This design was run with modified .lib files in place of the original ASAP7 PDK's. Gate delays, capacitances and power were changed (see the excerpt below), so these are not the results of the original ASAP7. The PDK's .lef, .gds and wire RC files are unchanged.

$ cat src/rtl/gtfwizard_raw_buffbypass_tx_retry_ctrl.sv
// TX buffer-bypass alignment sequencer: resets the bypass block, waits a holdoff, starts it,
// and retries on error or timeout until aligned or out of attempts.
module gtfwizard_raw_buffbypass_tx_retry_ctrl #(
    parameter int unsigned P_MAX_RETRIES    = 3,
    parameter int unsigned P_HOLDOFF_CYCLES = 64,
    parameter int unsigned P_TIMEOUT_CYCLES = 4096
) (
    input  logic       gtwiz_buffbypass_tx_clk_in,
    input  logic       gtwiz_buffbypass_tx_reset_in,
    input  logic       tx_resetdone_in,
    input  logic       user_start_in,
    input  logic       bb_done_in,
    input  logic       bb_error_in,
    output logic       bb_reset_out,
    output logic       bb_start_out,
    output logic       aligned_out,
    output logic       fail_out,
    output logic       busy_out,
    output logic [3:0] retry_count_out
);

    typedef enum logic [2:0] {
        StIdle, StBbReset, StHoldoff, StStart, StWaitDone, StCheck, StAligned, StFailed
    } state_e;

    localparam logic [15:0] HoldLast    = 16'(P_HOLDOFF_CYCLES - 1);
    localparam logic [15:0] TimeoutLast = 16'(P_TIMEOUT_CYCLES - 1);
    localparam logic [3:0]  MaxRetries  = 4'(P_MAX_RETRIES);

    state_e      state_q, state_d;
    logic [15:0] cnt_q, cnt_d;
    logic [3:0]  retry_q, retry_d;
    logic        aligned_q, aligned_d;
    logic        fail_q, fail_d;
    logic        arm_q, arm_d;
    logic        attempt_fail;

    always_ff @(posedge gtwiz_buffbypass_tx_clk_in) begin
        if (gtwiz_buffbypass_tx_reset_in) begin
            state_q   <= StIdle;
            cnt_q     <= '0;
            retry_q   <= '0;
            aligned_q <= 1'b0;
            fail_q    <= 1'b0;
            arm_q     <= 1'b1;
        end else begin
            state_q   <= state_d;
            cnt_q     <= cnt_d;
            retry_q   <= retry_d;
            aligned_q <= aligned_d;
            fail_q    <= fail_d;
            arm_q     <= arm_d;
        end
    end

    always_comb begin
        state_d      = state_q;
        cnt_d        = cnt_q;
        retry_d      = retry_q;
        aligned_d    = aligned_q;
        fail_d       = fail_q;
        arm_d        = arm_q | ~tx_resetdone_in;
        attempt_fail = 1'b0;
        if (!tx_resetdone_in) begin
            // Losing reset-done aborts everything but keeps the retry count for inspection.
            state_d   = StIdle;
            aligned_d = 1'b0;
            fail_d    = 1'b0;
        end else begin
            case (state_q)
                StIdle, StAligned, StFailed: begin
                    if (arm_q || user_start_in) begin
                        state_d   = StBbReset;
                        retry_d   = '0;
                        aligned_d = 1'b0;
                        fail_d    = 1'b0;
                        arm_d     = 1'b0;
                    end
                end
                StBbReset: begin
                    state_d = StHoldoff;
                    cnt_d   = '0;
                end
                StHoldoff: begin
                    if (cnt_q >= HoldLast) state_d = StStart;
                    else                   cnt_d   = cnt_q + 16'd1;
                end
                StStart: begin
                    state_d = StWaitDone;
                    cnt_d   = '0;
                end
                StWaitDone: begin
                    if (bb_done_in)                state_d      = StCheck;
                    else if (cnt_q >= TimeoutLast) attempt_fail = 1'b1;
                    else                           cnt_d        = cnt_q + 16'd1;
                end
                StCheck: begin
                    if (bb_error_in) begin
                        attempt_fail = 1'b1;
                    end else begin
                        state_d   = StAligned;
                        aligned_d = 1'b1;
                    end
                end
                default: state_d = StIdle;
            endcase
            if (attempt_fail) begin
                if (retry_q < MaxRetries) begin
                    retry_d = retry_q + 4'd1;
                    state_d = StBbReset;
                end else begin
                    state_d = StFailed;
                    fail_d  = 1'b1;
                end
            end
        end
    end

    always_comb begin
        bb_reset_out    = (state_q == StBbReset);
        bb_start_out    = (state_q == StStart);
        busy_out        = state_q inside {StBbReset, StHoldoff, StStart, StWaitDone, StCheck};
        aligned_out     = aligned_q;
        fail_out        = fail_q;
        retry_count_out = retry_q;
    end

endmodule

$ cat config.mk
export PLATFORM = asap7
export DESIGN_NAME = gtfwizard_raw_buffbypass_tx_retry_ctrl
export DESIGN_NICKNAME = d
export VERILOG_FILES = /design/src/rtl/gtfwizard_raw_buffbypass_tx_retry_ctrl.sv
export SDC_FILE = /design/constraint.sdc
export NUM_CORES = 1
export LEC_CHECK = 0
export ABC_AREA = 1
export BC_NLDM_LIB_FILES = /design/modified/asap7sc7p5t_AO_RVT_FF_nldm_211120.lib /design/modified/asap7sc7p5t_INVBUF_RVT_FF_nldm_220122.lib /design/modified/asap7sc7p5t_OA_RVT_FF_nldm_211120.lib /design/modified/asap7sc7p5t_SIMPLE_RVT_FF_nldm_211120.lib /design/modified/asap7sc7p5t_SEQ_RVT_FF_nldm_220123.lib
export BUFFER_PORTS_ARGS = -buffer_cell BUFx2_ASAP7_75t_R
export CORE_UTILIZATION = 40
export CORNER = BC
export DETAILED_ROUTE_END_ITERATION = 8
export MAX_ROUTING_LAYER = M5
export PLACE_DENSITY = 0.7
export SLEW_MARGIN = 40
export SYNTH_ARGS = -nofsm -noshare
export SYNTH_HDL_FRONTEND = slang
export SYNTH_SLANG_ARGS = --single-unit
$ cat constraint.sdc
# times in ps, capacitances in fF
create_clock -name gtwiz_buffbypass_tx_clk_in -period 280 [get_ports gtwiz_buffbypass_tx_clk_in]
set_input_delay 28 -clock gtwiz_buffbypass_tx_clk_in [delete_from_list [all_inputs] [get_ports gtwiz_buffbypass_tx_clk_in]]
set_output_delay 28 -clock gtwiz_buffbypass_tx_clk_in [all_outputs]
set_load 5 [all_outputs]
$ cat asap7_excerpts/config.mk
# From asap7/config.mk (excerpt)
# The design's config.mk overrides what is set with ?=.
export DONT_USE_CELLS          = *x1p*_ASAP7* *xp*_ASAP7*
export DONT_USE_CELLS          += SDF* ICG*
export PLACE_DENSITY ?= 0.60
export MIN_ROUTING_LAYER       ?= M2
export MIN_CLK_ROUTING_LAYER   ?= M4
export MAX_ROUTING_LAYER       ?= M7
$ cat asap7_excerpts/tech.lef
# From asap7/lef/asap7_tech_1x_201209.lef (excerpt)
LAYER M1
  TYPE ROUTING ;
  DIRECTION VERTICAL ;
  PITCH 0.036 ;
  WIDTH 0.018 ;
END M1
LAYER M2
  TYPE ROUTING ;
  DIRECTION HORIZONTAL ;
  WIDTH 0.018 ;
  PITCH 0.045 0.036 ;
END M2
LAYER M3
  TYPE ROUTING ;
  DIRECTION VERTICAL ;
  PITCH 0.036 ;
  WIDTH 0.018 ;
END M3
LAYER M4
  TYPE ROUTING ;
  DIRECTION HORIZONTAL ;
  PITCH 0.048 ;
  WIDTH 0.024 ;
END M4
LAYER M5
  TYPE ROUTING ;
  DIRECTION VERTICAL ;
  PITCH 0.048 ;
  WIDTH 0.024 ;
END M5
LAYER M6
  TYPE ROUTING ;
  DIRECTION HORIZONTAL ;
  PITCH 0.064 ;
  WIDTH 0.032 ;
END M6
LAYER M7
  TYPE ROUTING ;
  DIRECTION VERTICAL ;
  PITCH 0.064 ;
  WIDTH 0.032 ;
  TYPE ROUTING ;
  DIRECTION VERTICAL ;
END M7
# From asap7/lef/asap7sc7p5t_28_R_1x_220121a.lef (excerpt)
SITE asap7sc7p5t
  CLASS CORE ;
  SIZE 0.054 BY 0.270 ;
END asap7sc7p5t
$ cat asap7_excerpts/setRC.tcl
# From asap7/setRC.tcl (excerpt)
# kohm/um and fF/um, for estimates until the routed wires are extracted.
set_layer_rc -layer M2 -resistance 4.62311E-02 -capacitance 1.84542E-01
set_layer_rc -layer M3 -resistance 3.63251E-02 -capacitance 1.53955E-01
set_layer_rc -layer M4 -resistance 2.03083E-02 -capacitance 1.89434E-01
set_layer_rc -layer M5 -resistance 1.93005E-02 -capacitance 1.71593E-01
set_layer_rc -layer M6 -resistance 1.18619E-02 -capacitance 1.76146E-01
set_layer_rc -layer M7 -resistance 1.25311E-02 -capacitance 1.47030E-01
set_wire_rc -signal -resistance 3.23151E-02 -capacitance 1.73323E-01
set_wire_rc -clock -resistance 5.13971E-02 -capacitance 1.44549E-01
$ cat asap7_excerpts/modified/cells.lib
/* Modified .lib (not the original ASAP7 values) */
/* Excerpt of the modified library that the flow read. It holds, for a selection of cell families,
   the type with the most instances after synthesis (run 1). Some cells of the worst setup path
   after layout (run 1) are included. Some of that path's arcs have their delay table, with only the
   index points near the path's slews and loads. Of an arc's conditions, only those that set its
   delay on the path are kept. Further tables are examples, with their first few index points only.
   All files have the units and conditions of the first. Other cells, attributes and tables are
   omitted. */
/* /design/modified/asap7sc7p5t_AO_RVT_FF_nldm_211120.lib (modified) */
library (asap7sc7p5t_AO_RVT_FF_nldm_211120) {
  delay_model : table_lookup;
  capacitive_load_unit (1,ff);
  leakage_power_unit : "1pW";
  time_unit : "1ps";
  voltage_unit : "1V";
  nom_voltage : 0.77;
  lu_table_template (delay_template_7x7_x1) {
    variable_1 : input_net_transition;
    variable_2 : total_output_net_capacitance;
  }
  power_lut_template (power_template_7x7_x1) {
    variable_1 : input_transition_time;
    variable_2 : total_output_net_capacitance;
  }
  cell (AOI21x1_ASAP7_75t_R) {
    area : 0.11664;
    leakage_power () {
      value : 71.0975;
    }
    pin (Y) {
      direction : output;
      function : "(!A1 * !B) + (!A2 * !B)";
      timing () {
        related_pin : "B";
        timing_sense : negative_unate;
        timing_type : combinational;
        when : "(A1 * !A2)";
        cell_rise (delay_template_7x7_x1) {
          index_1 ("20, 40, 80");
          index_2 ("2.88, 5.76, 11.52");
          values ( \
            "19.8488, 28.0733, 44.2049", \
            "25.6369, 35.1525, 51.4333", \
            "33.2038, 45.7945, 65.5354" \
          );
        }
      }
      internal_power () {
        related_pin : "B";
        when : "(!A1 * !A2)";
        rise_power (power_template_7x7_x1) {
          index_1 ("5, 10, 20");
          index_2 ("0.36, 0.72, 1.44");
          values ( \
            "0.545664, 0.553698, 0.562047", \
            "0.536481, 0.540938, 0.548801", \
            "0.543613, 0.545207, 0.548068" \
          );
        }
      }
    }
    pin (A1) {
      direction : input;
      capacitance : 0.979434;
    }
    pin (A2) {
      direction : input;
      capacitance : 0.860918;
    }
    pin (B) {
      direction : input;
      capacitance : 0.98088;
    }
  }
}
/* /design/modified/asap7sc7p5t_INVBUF_RVT_FF_nldm_220122.lib (modified) */
library (asap7sc7p5t_INVBUF_RVT_FF_nldm_211120) {
  lu_table_template (delay_template_7x7_x1) {
    variable_1 : input_net_transition;
    variable_2 : total_output_net_capacitance;
  }
  power_lut_template (power_template_7x7_x1) {
    variable_1 : input_transition_time;
    variable_2 : total_output_net_capacitance;
  }
  cell (BUFx2_ASAP7_75t_R) {
    area : 0.0729;
    leakage_power () {
      value : 74.8016;
    }
    pin (Y) {
      direction : output;
      function : "A";
      timing () {
        related_pin : "A";
        timing_sense : positive_unate;
        timing_type : combinational;
        cell_rise (delay_template_7x7_x1) {
          index_1 ("5, 10, 20");
          index_2 ("2.88, 5.76, 11.52");
          values ( \
            "14.3885, 18.2846, 25.6566", \
            "15.8478, 19.7462, 27.1169", \
            "18.4302, 22.3187, 29.6884" \
          );
        }
      }
    }
    pin (A) {
      direction : input;
      capacitance : 0.542419;
    }
  }
  cell (INVx1_ASAP7_75t_R) {
    area : 0.04374;
    leakage_power () {
      value : 25.4406;
    }
    pin (Y) {
      direction : output;
      function : "!A";
      timing () {
        related_pin : "A";
        timing_sense : negative_unate;
        timing_type : combinational;
        cell_rise (delay_template_7x7_x1) {
          index_1 ("20, 40");
          index_2 ("0.72, 1.44");
          values ( \
            "7.64398, 10.168", \
            "10.1927, 13.5399" \
          );
        }
      }
      internal_power () {
        related_pin : "A";
        rise_power (power_template_7x7_x1) {
          index_1 ("5, 10, 20");
          index_2 ("0.72, 1.44, 2.88");
          values ( \
            "0.231049, 0.237959, 0.243629", \
            "0.22246, 0.226619, 0.230828", \
            "0.22546, 0.227085, 0.228441" \
          );
        }
      }
    }
    pin (A) {
      direction : input;
      capacitance : 0.786273;
    }
  }
}
/* /design/modified/asap7sc7p5t_OA_RVT_FF_nldm_211120.lib (modified) */
library (asap7sc7p5t_OA_RVT_FF_nldm_211120) {
  lu_table_template (delay_template_7x7_x1) {
    variable_1 : input_net_transition;
    variable_2 : total_output_net_capacitance;
  }
  cell (OAI21x1_ASAP7_75t_R) {
    area : 0.11664;
    leakage_power () {
      value : 66.8495;
    }
    pin (Y) {
      direction : output;
      function : "(!A1 * !A2) + (!B)";
      timing () {
        related_pin : "A1";
        timing_sense : negative_unate;
        timing_type : combinational;
        cell_rise (delay_template_7x7_x1) {
          index_1 ("5, 10, 20");
          index_2 ("0.72, 1.44");
          values ( \
            "7.85282, 9.82624", \
            "9.40341, 11.3459", \
            "11.9912, 14.3937" \
          );
        }
      }
    }
    pin (A1) {
      direction : input;
      capacitance : 1.20203;
    }
    pin (A2) {
      direction : input;
      capacitance : 1.04655;
    }
    pin (B) {
      direction : input;
      capacitance : 1.33752;
    }
  }
}
/* /design/modified/asap7sc7p5t_SIMPLE_RVT_FF_nldm_211120.lib (modified) */
library (asap7sc7p5t_SIMPLE_RVT_FF_nldm_250407) {
  lu_table_template (delay_template_7x7) {
    variable_1 : input_net_transition;
    variable_2 : total_output_net_capacitance;
  }
  cell (AND3x1_ASAP7_75t_R) {
    area : 0.08748;
    cell_leakage_power : 52.2307;
    leakage_power () {
      value : 52.2307;
    }
    pin (Y) {
      direction : output;
      function : "(A * B * C)";
      timing () {
        related_pin : "A";
        timing_sense : positive_unate;
        timing_type : combinational;
        cell_rise (delay_template_7x7) {
          index_1 ("5, 10, 20");
          index_2 ("0.72, 1.44, 2.88");
          values ( \
            "15.5534, 18.0812, 22.3976", \
            "16.7933, 19.3071, 23.6168", \
            "19.2512, 21.7781, 26.1014" \
          );
        }
      }
    }
    pin (A) {
      direction : input;
      capacitance : 0.672922;
    }
    pin (B) {
      direction : input;
      capacitance : 0.63082;
    }
    pin (C) {
      direction : input;
      capacitance : 0.66478;
    }
  }
  cell (NAND2x1_ASAP7_75t_R) {
    area : 0.08748;
    cell_leakage_power : 41.623;
    leakage_power () {
      value : 41.623;
    }
    pin (Y) {
      direction : output;
      function : "(!A) + (!B)";
      timing () {
        related_pin : "A";
        timing_sense : negative_unate;
        timing_type : combinational;
        cell_rise (delay_template_7x7) {
          index_1 ("5, 10, 20");
          index_2 ("0.72, 1.44, 2.88");
          values ( \
            "9.61613, 12.0989, 16.9251", \
            "11.6485, 14.1462, 19.0052", \
            "15.2449, 18.2167, 23.2674" \
          );
        }
      }
    }
    pin (A) {
      direction : input;
      capacitance : 1.23004;
    }
    pin (B) {
      direction : input;
      capacitance : 1.23183;
    }
  }
  cell (NOR2x1_ASAP7_75t_R) {
    area : 0.08748;
    cell_leakage_power : 46.7904;
    leakage_power () {
      value : 46.7904;
    }
    pin (Y) {
      direction : output;
      function : "(!A * !B)";
      timing () {
        related_pin : "B";
        timing_sense : negative_unate;
        timing_type : combinational;
        cell_fall (delay_template_7x7) {
          index_1 ("20, 40");
          index_2 ("2.88, 5.76");
          values ( \
            "14.3615, 20.7104", \
            "18.4068, 26.2698" \
          );
        }
      }
    }
    pin (A) {
      direction : input;
      capacitance : 1.04586;
    }
    pin (B) {
      direction : input;
      capacitance : 1.06002;
    }
  }
  cell (OR3x1_ASAP7_75t_R) {
    area : 0.08748;
    cell_leakage_power : 61.8857;
    leakage_power () {
      value : 61.8857;
    }
    pin (Y) {
      direction : output;
      function : "(A) + (B) + (C)";
      timing () {
        related_pin : "A";
        timing_sense : positive_unate;
        timing_type : combinational;
        cell_rise (delay_template_7x7) {
          index_1 ("5, 10, 20");
          index_2 ("0.72, 1.44");
          values ( \
            "9.98553, 12.0661", \
            "11.3922, 13.4754", \
            "13.3136, 15.4268" \
          );
        }
      }
    }
    pin (A) {
      direction : input;
      capacitance : 0.62101;
    }
    pin (B) {
      direction : input;
      capacitance : 0.582528;
    }
    pin (C) {
      direction : input;
      capacitance : 0.613955;
    }
  }
}
/* /design/modified/asap7sc7p5t_SEQ_RVT_FF_nldm_220123.lib (modified) */
library (asap7sc7p5t_SEQ_RVT_FF_nldm_220123) {
  lu_table_template (delay_template_7x7) {
    variable_1 : input_net_transition;
    variable_2 : total_output_net_capacitance;
  }
  power_lut_template (passive_power_template_7x1) {
    variable_1 : input_transition_time;
  }
  cell (DFFHQNx1_ASAP7_75t_R) {
    area : 0.2916;
    leakage_power () {
      value : 137.135;
    }
    pin (QN) {
      direction : output;
      function : "IQN";
      timing () {
        related_pin : "CLK";
        timing_sense : non_unate;
        timing_type : rising_edge;
        cell_rise (delay_template_7x7) {
          index_1 ("20, 40");
          index_2 ("5.76, 11.52");
          values ( \
            "60.2519, 77.4855", \
            "64.2575, 81.4909" \
          );
        }
      }
    }
    pin (CLK) {
      direction : input;
      capacitance : 0.579431;
      internal_power () {
        when : "(!D * !QN)";
        fall_power (passive_power_template_7x1) {
          index_1 ("5, 10");
          values ( \
            "1.40148, 1.39017" \
          );
        }
      }
    }
    pin (D) {
      direction : input;
      capacitance : 0.689698;
    }
    ff (IQN,IQNN) {
      clocked_on : "CLK";
      next_state : "!D";
    }
  }
}
(results with the modified .lib)
### Yosys cells after proc, flatten, opt, wreduce, memory -nomap -nowiden

Cells that the tools add are included.

| word-level totals | value |
|---|---|
| bits in registers | 26 |
| output and inout port bits | 9 |

| cells by class | value |
|---|---|
| bitwise operators | 2 |
| eq/ne operators | 16 |
| magnitude comparators | 3 |
| reduce and logical (&&, ||, !) cells | 11 |
| multiplexer cells | 30 |
| $add $sub $neg | 2 |

Operator list:

| kind | count |
|---|---|
| 16-bit two-way mux | 3 |
| 16-bit case mux with 3 select lines | 1 |
| 3-bit two-way mux | 6 |
| 3-bit case mux with 6 select lines | 1 |
| 16-bit by 1-bit adder with 16-bit output, second input constant | 1 |
| 16-bit by 12-bit greater-or-equal comparator with 1-bit output, second input constant | 1 |
| 16-bit by 6-bit greater-or-equal comparator with 1-bit output, second input constant | 1 |
| 4-bit two-way mux | 4 |
| 1-bit two-way mux | 13 |
| 3-bit == test, second input constant | 4 |
| 3-bit inequality test, second input constant | 4 |
| 2-bit inequality test, second input constant | 5 |
| 3-bit by 2-bit == test with 1-bit output, second input constant | 2 |
| 5-bit AND reduction | 1 |
| 5-bit nonzero test | 1 |
| 4-bit by 1-bit adder with 4-bit output, second input constant | 1 |
| 4-bit by 2-bit < comparator with 1-bit output, second input constant | 1 |
| 1-bit case mux with 2 select lines | 2 |
| 4-bit AND reduction | 1 |
| 2-bit OR reduction | 2 |
| 3-bit by 1-bit == test with 1-bit output, second input constant | 1 |
| 3-bit logical NOT | 1 |
| 3-bit AND reduction | 1 |
| 3-bit nonzero test | 1 |
| 5 further kinds | 5 |

### Logic depth before layout (Yosys ltp)

Gate-level depths: netlist (run 1).

| depth | value |
|---|---|
| word-level depth | 7 |
| gate-level depth with buffers | 11 |
| gate-level depth less buffers | 10 |

### Worst setup path before layout (run 1)

No wires, ideal clock.

| path | value |
|---|---|
| path type | register to register |
| from | register cnt_q[0] |
| to | register cnt_q[10] |
| required time | 267.4 ps |
| path buffers | 2 |
| cell stages (with the launch flop) | 10 |
| period minus slack after synthesis | 206.3 ps |
| arrival | 193.8 ps |
| slack | 73.7 ps |
| cells stage by stage | DFFHQNx1 NOR2x2 NAND2x2 NOR2x2 AOI21x1 OAI21x1 BUFx6f BUFx6f OAI21x1 AOI21x1 |

| on the way | value |
|---|---|
| cells in the longest elaborated chain, start to end | 4 |

Ends and longest elaborated chain:

| what | line | source |
|---|---|---|
| start, declared | 31 | `logic [15:0] cnt_q, cnt_d;` |
| start signal, assigned | 48 | `cnt_q <= cnt_d;` |
| 16-bit by 1-bit adder with 16-bit output | 86, 95 |  |
| 16-bit two-way mux | 94 | `else if (cnt_q >= TimeoutLast) attempt_fail = 1'b1;` |
| 16-bit two-way mux | 93 | `if (bb_done_in) state_d = StCheck;` |
| 16-bit case mux with 3 select lines | 70 | `case (state_q)` |

Several ways; a longest one is shown, not always the timed one. The select of a mux whose other input is x is not followed.
A chain may end at the register's enable or synchronous reset.

### Worst setup path after layout (run 1)

| path | value |
|---|---|
| from | register state_q[2] |
| to | output port busy_out |

| on the way | value |
|---|---|
| cells in the longest elaborated chain, start to end | 2 |

Ends and longest elaborated chain:

| what | line | source |
|---|---|---|
| start, declared | 30 | `state_e state_q, state_d;` |
| start signal, assigned | 40 | `state_q <= StIdle;` |
| start signal, assigned | 47 | `state_q <= state_d;` |
| 3-bit by 1-bit == test with 1-bit output, or another cell as far along | 122 | `busy_out = state_q inside {StBbReset, StHoldoff, StStart, StWaitDone, StCheck};` |
| 5-bit nonzero test * | 122 |  |
| end, declared | 18 | `output logic busy_out,` |

Mark *: on every way between the ends. The rest lies on a longest branch, timed or not.

### Use of the excerpt's cells after synthesis (run 1)

Instances and area:

| library cell | count | total area (um^2) |
|---|---|---|
| INVx1 | 58 | 2.537 |
| AOI21x1 | 31 | 3.616 |
| NOR2x1 | 29 | 2.537 |
| DFFHQNx1 | 26 | 7.582 |
| OAI21x1 | 20 | 2.333 |
| AND3x1 | 18 | 1.575 |
| NAND2x1 | 9 | 0.787 |
| BUFx2 | 5 | 0.364 |
| OR3x1 | 3 | 0.262 |
| types not in the excerpt (14) | 49 | 6.211 |
| total | 248 | 27.804 |

### Slew, load and delay along the final worst setup path (run 1)

Loads are pin plus wire capacitance. Wire resistance can move a delay away from a plain table lookup.

| launch | value |
|---|---|
| path type | register to output |
| clock arrival at the launching flip-flop | 38.1 ps |

Arc by arc:

| library cell | timing arc | transitions | input wire delay (ps) | slew at the input (ps) | fanout | output load (fF) | arc delay (ps) | output arrival (ps) |
|---|---|---|---|---|---|---|---|---|
| DFFHQNx1 | CLK -> QN | rise -> rise | 0.0 | 35.7 | 7 | 7.38 | 67.9 | 106.0 |
| INVx1 | A -> Y | rise -> fall | 0.9 | 57.2 | 5 | 4.14 | 22.1 | 129.0 |
| AOI21x1 | B -> Y | fall -> rise | 0.3 | 30.0 | 3 | 3.37 | 24.1 | 153.4 |
| NOR2x1 | B -> Y | rise -> fall | 0.4 | 35.0 | 4 | 3.33 | 18.4 | 172.1 |
| INVx1 | A -> Y | fall -> rise | 0.4 | 23.1 | 2 | 1.18 | 9.7 | 182.3 |
| BUFx2 | A -> Y | rise -> rise | 0.1 | 11.6 | 1 | 5.15 | 19.1 | 201.4 |

| at the end point | value |
|---|---|
| arrival | 201.9 ps |
| required time | 252.0 ps |
| slack | 50.1 ps |

(results with the modified .lib)
==> impl_metrics.json, run 1 <==
{
  "stdcell_area_um2": 29.9,
  "syn_area_per_cell_um2": 0.112,
  "finalCritPeriodShare_pct": 82.1,
  "power_density_nw_per_um2": 12900,
  "swShare_pct": 19.7,
  "antenna_left": 0,
  "cts_sinks": 26,
  "cts_buffer_depth": 2,
  "core.rowCount": 30,
  "synth_area_leaders": "DFFHQNx1, AOI21x1, NOR3x1",
  "min_to": "retry_count_out[0]$_SDFFE_PP0P_",
  "rr_startpoint": "state_q[1]$_SDFFE_PP0P_",
  "cp_common_cell": "INVx1",
  "die_h_um": 10.3,
  "cts_made_buffers": 3,
  "post-route-min-period_ps": 230,
  "synth_seq_cells": 26,
  "whs_path_depth": 3,
  "post_drt_wl_per_cell_um": 1.30,
  "cts_setup_buffers": 0,
  "die_area_um2": 107,
  "critPathLaunchType": "flop",
  "ctsHoldBuffers": 0,
  "min_path_type": "primary input to flop",
  "hold_ws_ps": 6.73,
  "p_seq_share_pct": 70.7,
  "crit_family": "flip-flops",
  "area_delta_synth_final_pct": 7.71,
  "outcome": "completed",
  "drtIter0Drc": 11,
  "port_buffers": 14,
  "slew_headroom_pct": 79.3,
  "cts_root_buf": "BUFx2",
  "ir_worst_vdd_mv": 2.49,
  "vias": 1805,
  "cellInternalPower_mw": 0.311,
  "initial_core_util_pct": 41.5,
  "cp_num_buf_inv": 3,
  "syn_area_um2": 27.8,
  "ff2ff_path_depth": 10,
  "rrSetupSlack_ps": 54,
  "synth_area_leader_cell": "DFFHQNx1",
  "hold_path_startpoint": "tx_resetdone_in",
  "grt_pass1_vias": 1738,
  "drt-total-wl_um": 413,
  "drtPass1Iterations": 2,
  "worstPathMaxFanout": 7,
  "fp.dieW_um": 10.3,
  "arrival_ps": 202,
  "p_switching_mw": 0.0764,
  "p_leak_nw": 14.6,
  "coreArea_um2": 66.9,
  "yosysUniqueCellTypes": 23,
  "syn_nets": 254,
  "r2r_end": "cnt_q[5]$_SDFFE_PP0P_",
  "hold_viol": 0,
  "htree_levels": 1,
  "cp-end-kind": "output port",
  "clockPowerShare_pct": 18.4,
  "setup_viol": 0,
  "rsz0062_at_grt": "false",
  "cp.depth": 5,
  "cts_resized": 0,
  "grt_max_degree": 20,
  "final_cell_mix": "INVx1, AOI21x1, NOR2x1",
  "insertion_delay_ps": 37,
  "final_nets": 265,
  "slowest_delay_ps": 68,
  "cts.reportedPaths.clkPinSlew_ps": 36,
  "dpl_cell_area_um2": 29.7,
  "path_class": "flop to output port",
  "dp_hpwl_um": 319,
  "fmax_mhz": 4350,
  "route.detailed.drc": 0,
  "diodes": 0,
  "fin_worst_skew_ps": 4.25,
  "grtUsageTotal_pct": 6.37,
  "overflow": 0,
  "synth_cells": 248,
  "drive_above_1_share_pct": 15.9,
  "cp_data_required_time_ps": 252,
  "final_common_cell": "INVx1",
  "final_max_slew_viol_count": 0,
  "combPwrFrac_pct": 10.9,
  "vias_per_cell": 5.68,
  "fill_cells": 368,
  "crit_chain": "INVx1, AOI21x1, NOR2x1, INVx1, BUFx2",
  "cpMaxStageDelayCell": "DFFHQNx1",
  "fin_tns_setup_ps": 0,
  "grt_pass1_wl_um": 719,
  "pin_count": 15,
  "synth_top_cell_area_share_pct": 27.3,
  "worst_pin_slew_ps": 66.2,
  "cap_violations": 0,
  "cts_tree": "built",
  "synth_warnings": 1,
  "synth_seq_area_share_pct": 27.3,
  "gp_congestion": 0.560
}
[through the flow]
stage	util [%]	instances	total power, mW	setup WS, ps
floorplan	-	248	0.323	73.7
global placement	44.3	314	0.327	65.1
detailed placement	44.3	314	0.327	61.9
CTS	44.7	318	0.390	50.6
global route	44.7	318	0.395	42.2
finish	44.7	318	0.388	50.1
[sequential cells by signal, indices dropped and copies added, names as in the netlist]
signal / count
aligned_out: 1
arm_q: 1
cnt_q: 16
fail_out: 1
retry_count_out: 4
state_q: 3
[tightest hold or removal path, delay by kind of cell]
| family | cells | cell delay [ps] |
|---|---|---|
| AO/OA/AOI/OAI | 2 | 14 |
| buffers and inverters | 1 | 15 |
[worst max path at each step]
stage | startpoint | endpoint | slack [ps]
final | state_q[2]$_SDFFE_PP0P_ | busy_out | 50
after global routing | state_q[2]$_SDFFE_PP0P_ | busy_out | 42
after CTS | state_q[2]$_SDFFE_PP0P_ | busy_out | 51
after detailed placement | state_q[1]$_SDFFE_PP0P_ | cnt_q[12]$_SDFFE_PP0P_ | 62
after global placement | state_q[1]$_SDFFE_PP0P_ | cnt_q[15]$_SDFFE_PP0P_ | 65
after floorplan | cnt_q[0]$_SDFFE_PP0P_ | cnt_q[10]$_SDFFE_PP0P_ | 74
[power by group through the flow]
stage / Sequential (mW) / Clock [mW] / Combinational [mW]
floorplan: 0.283 / 0 / 0.0405
CTS: 0.274 / 0.0731 / 0.0425
finish: 0.274 / 0.0713 / 0.0422
detailed placement: 0.285 / 0 / 0.0424
global placement: 0.285 / 0 / 0.0422
global route: 0.274 / 0.0762 / 0.0441
[per-layer routing]
metal / GRT usage [%] / share of wire [%] / up-vias / wire length [um]
M7: - / 0 / - / 0
M6: - / 0 / 0 / 0
M5: 0.623 / 0.73 / 0 / 3
M4: 1.80 / 5.6 / 4 / 23
M3: 9.72 / 49 / 47 / 201
M2: 11.5 / 45 / 960 / 185
M1: - / - / 794 / -
[cells by family after synthesis]
logic type | share of synthesized area (%)
AO/OA/AOI/OAI | 24.6
buffers and inverters | 13.7
flip-flops | 27.3
AND/OR/NAND/NOR | 34.4
[synthesized netlist by cell type, drive strengths merged]
library cell and number:
AND2 10, AND3 19, AND4 1, AO21 4, AOI21 31, AOI211 2, BUF 11, DFFHQN 26
INV 59, NAND2 10, NOR2 32, NOR3 16, OA21 2, OAI21 20, OR2 2, OR3 3
[cell type report]
class	count	area (um2)	area share, %
clock buffers	3	0.219	0.730
clock inverters	1	0.0729	0.243
inverters	59	2.62	8.76
multi-input cells	152	16.4	54.8
flip-flops and latches	26	7.58	25.3
well taps	60	1.75	5.84
repair buffers	17	1.28	4.28
Note: power is estimated with default switching activity, not from simulation.
==> run 2: changes to the inputs <==
--- a/config.mk
+++ b/config.mk
@@ -12,7 +12,7 @@
 export CORNER = BC
 export DETAILED_ROUTE_END_ITERATION = 8
 export MAX_ROUTING_LAYER = M5
-export PLACE_DENSITY = 0.7
+export PLACE_DENSITY = 0.72
 export SLEW_MARGIN = 40
 export SYNTH_ARGS = -nofsm -noshare
 export SYNTH_HDL_FRONTEND = slang
==> constraint.sdc (replaced) <==
# times in ps, capacitances in fF
create_clock -name gtwiz_buffbypass_tx_clk_in -period 210 [get_ports gtwiz_buffbypass_tx_clk_in]
set_input_delay 21 -clock gtwiz_buffbypass_tx_clk_in [delete_from_list [all_inputs] [get_ports gtwiz_buffbypass_tx_clk_in]]
set_output_delay 21 -clock gtwiz_buffbypass_tx_clk_in [all_outputs]
set_load 5 [all_outputs]
(results with the modified .lib)
==> run 2 against run 1 <==
Net effect: critical endpoint is now cnt_q[15]$_SDFFE_PP0P_; power up 33%; largest power group unchanged; via count up 4.5%; largest cell class unchanged; design area up 5.4%; sequential power up 33%.
==> impl_metrics.json, run 2 (same netlist as run 1, synthesis figures left out) <==
{
  "outcome": "completed",
  "final_cell_mix": "INVx1, AOI21x1, NOR2x1",
  "grt_pass1_vias": 1790,
  "port_buffers": 14,
  "finalNonFillerCells": 334,
  "fin_worst_skew_ps": 3.15,
  "htree_levels": 1,
  "whs_path_depth": 3,
  "fill_cells": 359,
  "coreArea_um2": 66.9,
  "numPlacedInstances": 323,
  "crit_start": "cnt_q[3]$_SDFFE_PP0P_",
  "overflow": 0,
  "final-seq-area_um2": 7.61,
  "die_h_um": 10.3,
  "cap_violations": 0,
  "hold_viol": 0,
  "grt_pass1_wl_um": 759,
  "die_area_um2": 107,
  "diodes": 0,
  "hold_path_startpoint": "tx_resetdone_in",
  "cp_common_cell": "NOR2x1",
  "largest_reg_flops": 16,
  "rr_startpoint": "cnt_q[3]$_SDFFE_PP0P_",
  "ff2ff_path_depth": 8,
  "crit_chain": "NOR2x1, NAND2x2, OAI21x1, NOR2x1, NOR2x1, NOR2x1, INVx1, AND3x1",
  "ctsHoldBuffers": 0,
  "wl_m3_um": 231,
  "pin_count": 15,
  "ir_worst_vdd_mv": 3.31,
  "dp_hpwl_um": 348,
  "post-route-min-period_ps": 204,
  "vias": 1886,
  "insertion_delay_ps": 36,
  "min_to": "retry_count_out[0]$_SDFFE_PP0P_",
  "largest_register": "cnt_q",
  "rrSetupSlack_ps": 6,
  "area_delta_synth_final_pct": 13.5,
  "power.total_mw": 0.516,
  "power_density_nw_per_um2": 16300,
  "drtPass1Iterations": 2,
  "p_leak_nw": 16.7,
  "cts.reportedPaths.clkPinSlew_ps": 32,
  "finalCritPeriodShare_pct": 97.0,
  "arrival_ps": 231,
  "cp-end-kind": "flop",
  "fp.dieW_um": 10.3,
  "vias_per_cell": 5.65,
  "slowest_delay_ps": 49,
  "worstPathMaxFanout": 6,
  "slew_headroom_pct": 79.8,
  "drtIter0Drc": 23,
  "cpMaxStageDelayCell": "DFFHQNx1",
  "cts_sinks": 26,
  "cts_root_buf": "BUFx2",
  "worst_pin_slew_ps": 64.6,
  "cp_num_buf_inv": 1,
  "grtUsageTotal_pct": 6.84,
  "cts_made_buffers": 3,
  "critPathLaunchType": "flop",
  "top_layer": "M5",
  "setup_viol": 0,
  "antenna_left": 0,
  "rsz0062_at_grt": "true",
  "fin_ws_ps": 6.36,
  "r2r_end": "cnt_q[15]$_SDFFE_PP0P_",
  "final_common_cell": "INVx1",
  "cts_buffer_depth": 2,
  "crit_family": "simple AND/OR/NAND/NOR gates",
  "cp_data_required_time_ps": 237,
  "hold_ws_ps": 1.80,
  "cts_tree": "built",
  "core.rowCount": 30,
  "path_class": "flop to flop",
  "multi_input_area_um2": 16.4,
  "post_drt_wl_per_cell_um": 1.34,
  "drt-m2-wl_um": 188,
  "drt-total-wl_um": 449,
  "wl_m4_um": 28,
  "final_nets": 282,
  "min_path_type": "primary input to flop",
  "pre_cts_ws_ps": 3.41,
  "final_max_slew_viol_count": 0,
  "fmax_mhz": 4910,
  "grt_max_degree": 20,
  "route.detailed.drc": 0,
  "gp_congestion": 0.582,
  "drive_above_1_share_pct": 21.5,
  "initial_core_util_pct": 41.5
}
## run 2: worst max path at each step
stage / to / slack, ps / depth (start not counted)
after floorplan: cnt_q[10]$_SDFFE_PP0P_ / 4 / 9
after global placement: cnt_q[13]$_SDFFE_PP0P_ / 7 / 8
after detailed placement: cnt_q[12]$_SDFFE_PP0P_ / 3 / 8
after CTS: busy_out / 4 / 5
after global routing: busy_out / -0.4 / 5
final: cnt_q[15]$_SDFFE_PP0P_ / 6 / 8
## run 2: routing by layer
metal | track usage [%] | vias up
M1 | - | 827
M2 | 12.2 | 995
M3 | 10.9 | 60
M4 | 1.80 | 4
M5 | 0.350 | 0
M6 | - | 0
M7 | - | -
## run 2: per-stage QoR
step | TNS [ps] | utilization, % | cell area (um2)
after global placement | 0 | 45.7 | 30.6
final | 0 | 47.2 | 31.6
after global routing | -0.426 | 47.2 | 31.6
after CTS | 0 | 46.0 | 30.8
after detailed placement | 0 | 45.7 | 30.6
after floorplan | 0 | - | 27.8
## run 2: power breakdown
group | internal (mW) | switching, mW | leakage, nW
registers | 0.362 | 0.00273 | 3.96
logic | 0.0313 | 0.0352 | 12.7
clock network | 0.0249 | 0.0599 | 0.112
## run 2: area by class of cell
cell class	instances	area share (%)
Timing Repair Buffer	34	9.33
Clock buffer	3	0.693
Inverter	59	8.31
Tap cell	60	5.54
Multi-Input combinational cell	152	52.0
Sequential cell	26	24.1
## run 2: worst register-to-register path: cells and delay by family, from the launching register on
kind / cells / stage delay (ps)
buf+inv: 1 / 19
compound gates: 1 / 17
simple gates: 6 / 110
flops: 1 / 49
## run 2: repair_timing
item	4_1_cts	5_1_grt
endpoints found under the setup margin	0	9
setup buffers	0	8
gates resized for setup	0	3
==> run 3: changes to the inputs <==
--- a/config.mk
+++ b/config.mk
@@ -7,12 +7,13 @@
 export LEC_CHECK = 0
 export ABC_AREA = 1
 export BC_NLDM_LIB_FILES = /design/modified/asap7sc7p5t_AO_RVT_FF_nldm_211120.lib /design/modified/asap7sc7p5t_INVBUF_RVT_FF_nldm_220122.lib /design/modified/asap7sc7p5t_OA_RVT_FF_nldm_211120.lib /design/modified/asap7sc7p5t_SIMPLE_RVT_FF_nldm_211120.lib /design/modified/asap7sc7p5t_SEQ_RVT_FF_nldm_220123.lib
-export BUFFER_PORTS_ARGS = -buffer_cell BUFx2_ASAP7_75t_R
+export CORE_ASPECT_RATIO = 0.5
 export CORE_UTILIZATION = 40
 export CORNER = BC
 export DETAILED_ROUTE_END_ITERATION = 8
+export DONT_BUFFER_PORTS = 1
 export MAX_ROUTING_LAYER = M5
-export PLACE_DENSITY = 0.72
+export PLACE_DENSITY = 0.7
 export SLEW_MARGIN = 40
 export SYNTH_ARGS = -nofsm -noshare
 export SYNTH_HDL_FRONTEND = slang
(results with the modified .lib)
==> run 3 against run 2 <==
Net effect: via count is 1.7% lower; die area is 1.9% higher; sequential power hardly changed; register-to-register slack hardly changed; setup slack worse by 1.0 ps; global-route usage hardly changed.
==> impl_metrics.json, run 3 (same netlist as run 1, synthesis figures left out) <==
{
  "outcome": "completed",
  "die_area_um2": 109,
  "clockPowerShare_pct": 21.6,
  "slew_headroom_pct": 80.9,
  "cp_data_required_time_ps": 189,
  "overflow": 0,
  "fin_tns_setup_ps": 0,
  "final_cell_mix": "INVx1, AOI21x1, NOR2x1",
  "p_seq_share_pct": 68.1,
  "largest_register": "cnt_q",
  "cp-end-kind": "output port",
  "largest_reg_flops": 16,
  "htree_levels": 1,
  "cp_num_buf_inv": 2,
  "setup_viol": 0,
  "cts_resized": 0,
  "dp_hpwl_um": 336,
  "cts.reportedPaths.clkPinSlew_ps": 23,
  "slowest_delay_ps": 58,
  "vias_per_cell": 6.18,
  "drtPass1Iterations": 2,
  "fin_worst_skew_ps": 2.85,
  "pin_count": 15,
  "p_switching_mw": 0.103,
  "drtIter0Drc": 28,
  "gp_congestion": 0.553,
  "hold_ws_ps": 0.936,
  "cpMaxStageDelayCell": "DFFHQNx1",
  "cap_violations": 0,
  "rsz0062_at_grt": "false",
  "finalCritPeriodShare_pct": 97.5,
  "crit_family": "flip-flops",
  "p_leak_nw": 15.5,
  "arrival_ps": 184,
  "cts_root_buf": "BUFx4",
  "diodes": 0,
  "route.detailed.drc": 0,
  "critPathLaunchType": "flop",
  "min_path_type": "primary input to flop",
  "cts_tree": "built",
  "swShare_pct": 19.3,
  "grtUsageTotal_pct": 6.87,
  "port_buffers": 0,
  "worst_pin_slew_ps": 61.2,
  "vias": 1853,
  "combPwrFrac_pct": 10.3,
  "ir_worst_vdd_mv": 4.71,
  "drt-total-wl_um": 430,
  "drive_above_1_share_pct": 15.9,
  "initial_core_util_pct": 41.8,
  "fmax_mhz": 4890,
  "cp_common_cell": "INVx1",
  "final_nets": 265,
  "post_drt_wl_per_cell_um": 1.43,
  "fp.dieW_um": 13.8,
  "power_density_nw_per_um2": 17900,
  "grt_pass1_wl_um": 765,
  "cts_buffer_depth": 2,
  "cellInternalPower_mw": 0.431,
  "cts_made_buffers": 3,
  "core.rowCount": 21,
  "worstPathMaxFanout": 5,
  "post-route-min-period_ps": 205,
  "crit_chain": "INVx1, AOI21x1, NOR2x1, INVx1",
  "cts_sinks": 26,
  "area_delta_synth_final_pct": 7.13,
  "final_max_slew_viol_count": 0,
  "path_class": "flop to output port",
  "power.total_mw": 0.533,
  "hold_viol": 0,
  "final_core_util_pct": 44.8,
  "final_common_cell": "INVx1",
  "grt_max_degree": 20,
  "die_h_um": 7.90,
  "coreArea_um2": 66.4,
  "antenna_left": 0,
  "insertion_delay_ps": 40,
  "grt_pass1_vias": 1794
}
[run 3: changes by cell type in the layout (fill, tap and decap cells not counted), sizes merged]
| cell | change |
|---|---|
| BUF | -17 |
| INV | +1 |
[run 3: power by group through the flow]
stage                     sequential [mW]  clock [mW]  combinational [mW]
after floorplan                     0.377           0              0.0539
after global placement              0.378           0              0.0505
after detailed placement            0.378           0              0.0507
after CTS                           0.364       0.116              0.0550
after global routing                0.364       0.120              0.0570
final                               0.364       0.115              0.0548
[run 3: worst paths after layout]
check	from	to	slack, ps	cells past startpoint
min	tx_resetdone_in	retry_count_out[2]$_SDFFE_PP0P_	0.9	3
max	state_q[2]$_SDFFE_PP0P_	busy_out	5	4
min reg2reg	cnt_q[15]$_SDFFE_PP0P_	cnt_q[15]$_SDFFE_PP0P_	45	2
max reg2reg	state_q[2]$_SDFFE_PP0P_	retry_count_out[0]$_SDFFE_PP0P_	7	9
[run 3: what timing repair did]
action,CTS,global route
endpoints found under the hold margin,24,0
setup endpoints to repair,0,1
setup buffers,0,2
hold buffers,3,0
[run 3: final cells by class]
type	instances	area (um2)
inverter	59	2.62
multi-input combinational	152	16.4
tap	42	1.22
timing repair buffer	17	1.56
sequential	26	7.58
clock inverter	1	0.0729
clock buffer	3	0.306
fill	340	36.7
[run 3: metrics by stage]
| stage | worst slack [ps] | instance area [um2] | std cells |
|---|---|---|---|
| after global placement | 11.2 | 29.0 | 291 |
| after global routing | 0.871 | 29.8 | 300 |
| after floorplan | 3.68 | 27.8 | 248 |
| after CTS | 5.88 | 29.6 | 298 |
| final | 5.33 | 29.8 | 300 |
| after detailed placement | 6.65 | 29.0 | 291 |
[run 3: worst reg2reg max path, delay by kind of cell (launching register included)]
kind	cells	stage delay, ps
AOI/OAI and AO/OA	6	81
buffers and inverters	2	34
DFF	1	58
and+or+nand+nor	1	18
[run 3: per-layer routing]
metal	vias to the layer above	part of all wire (%)	wire length (um)	GRT usage (%)
M2	1004	43	187	11.5
M6	0	0	0	-
M7	-	0	0	-
M1	794	-	-	-
M5	0	2.3	10	1.07
M4	8	4.4	19	1.34
M3	47	49	212	11.4
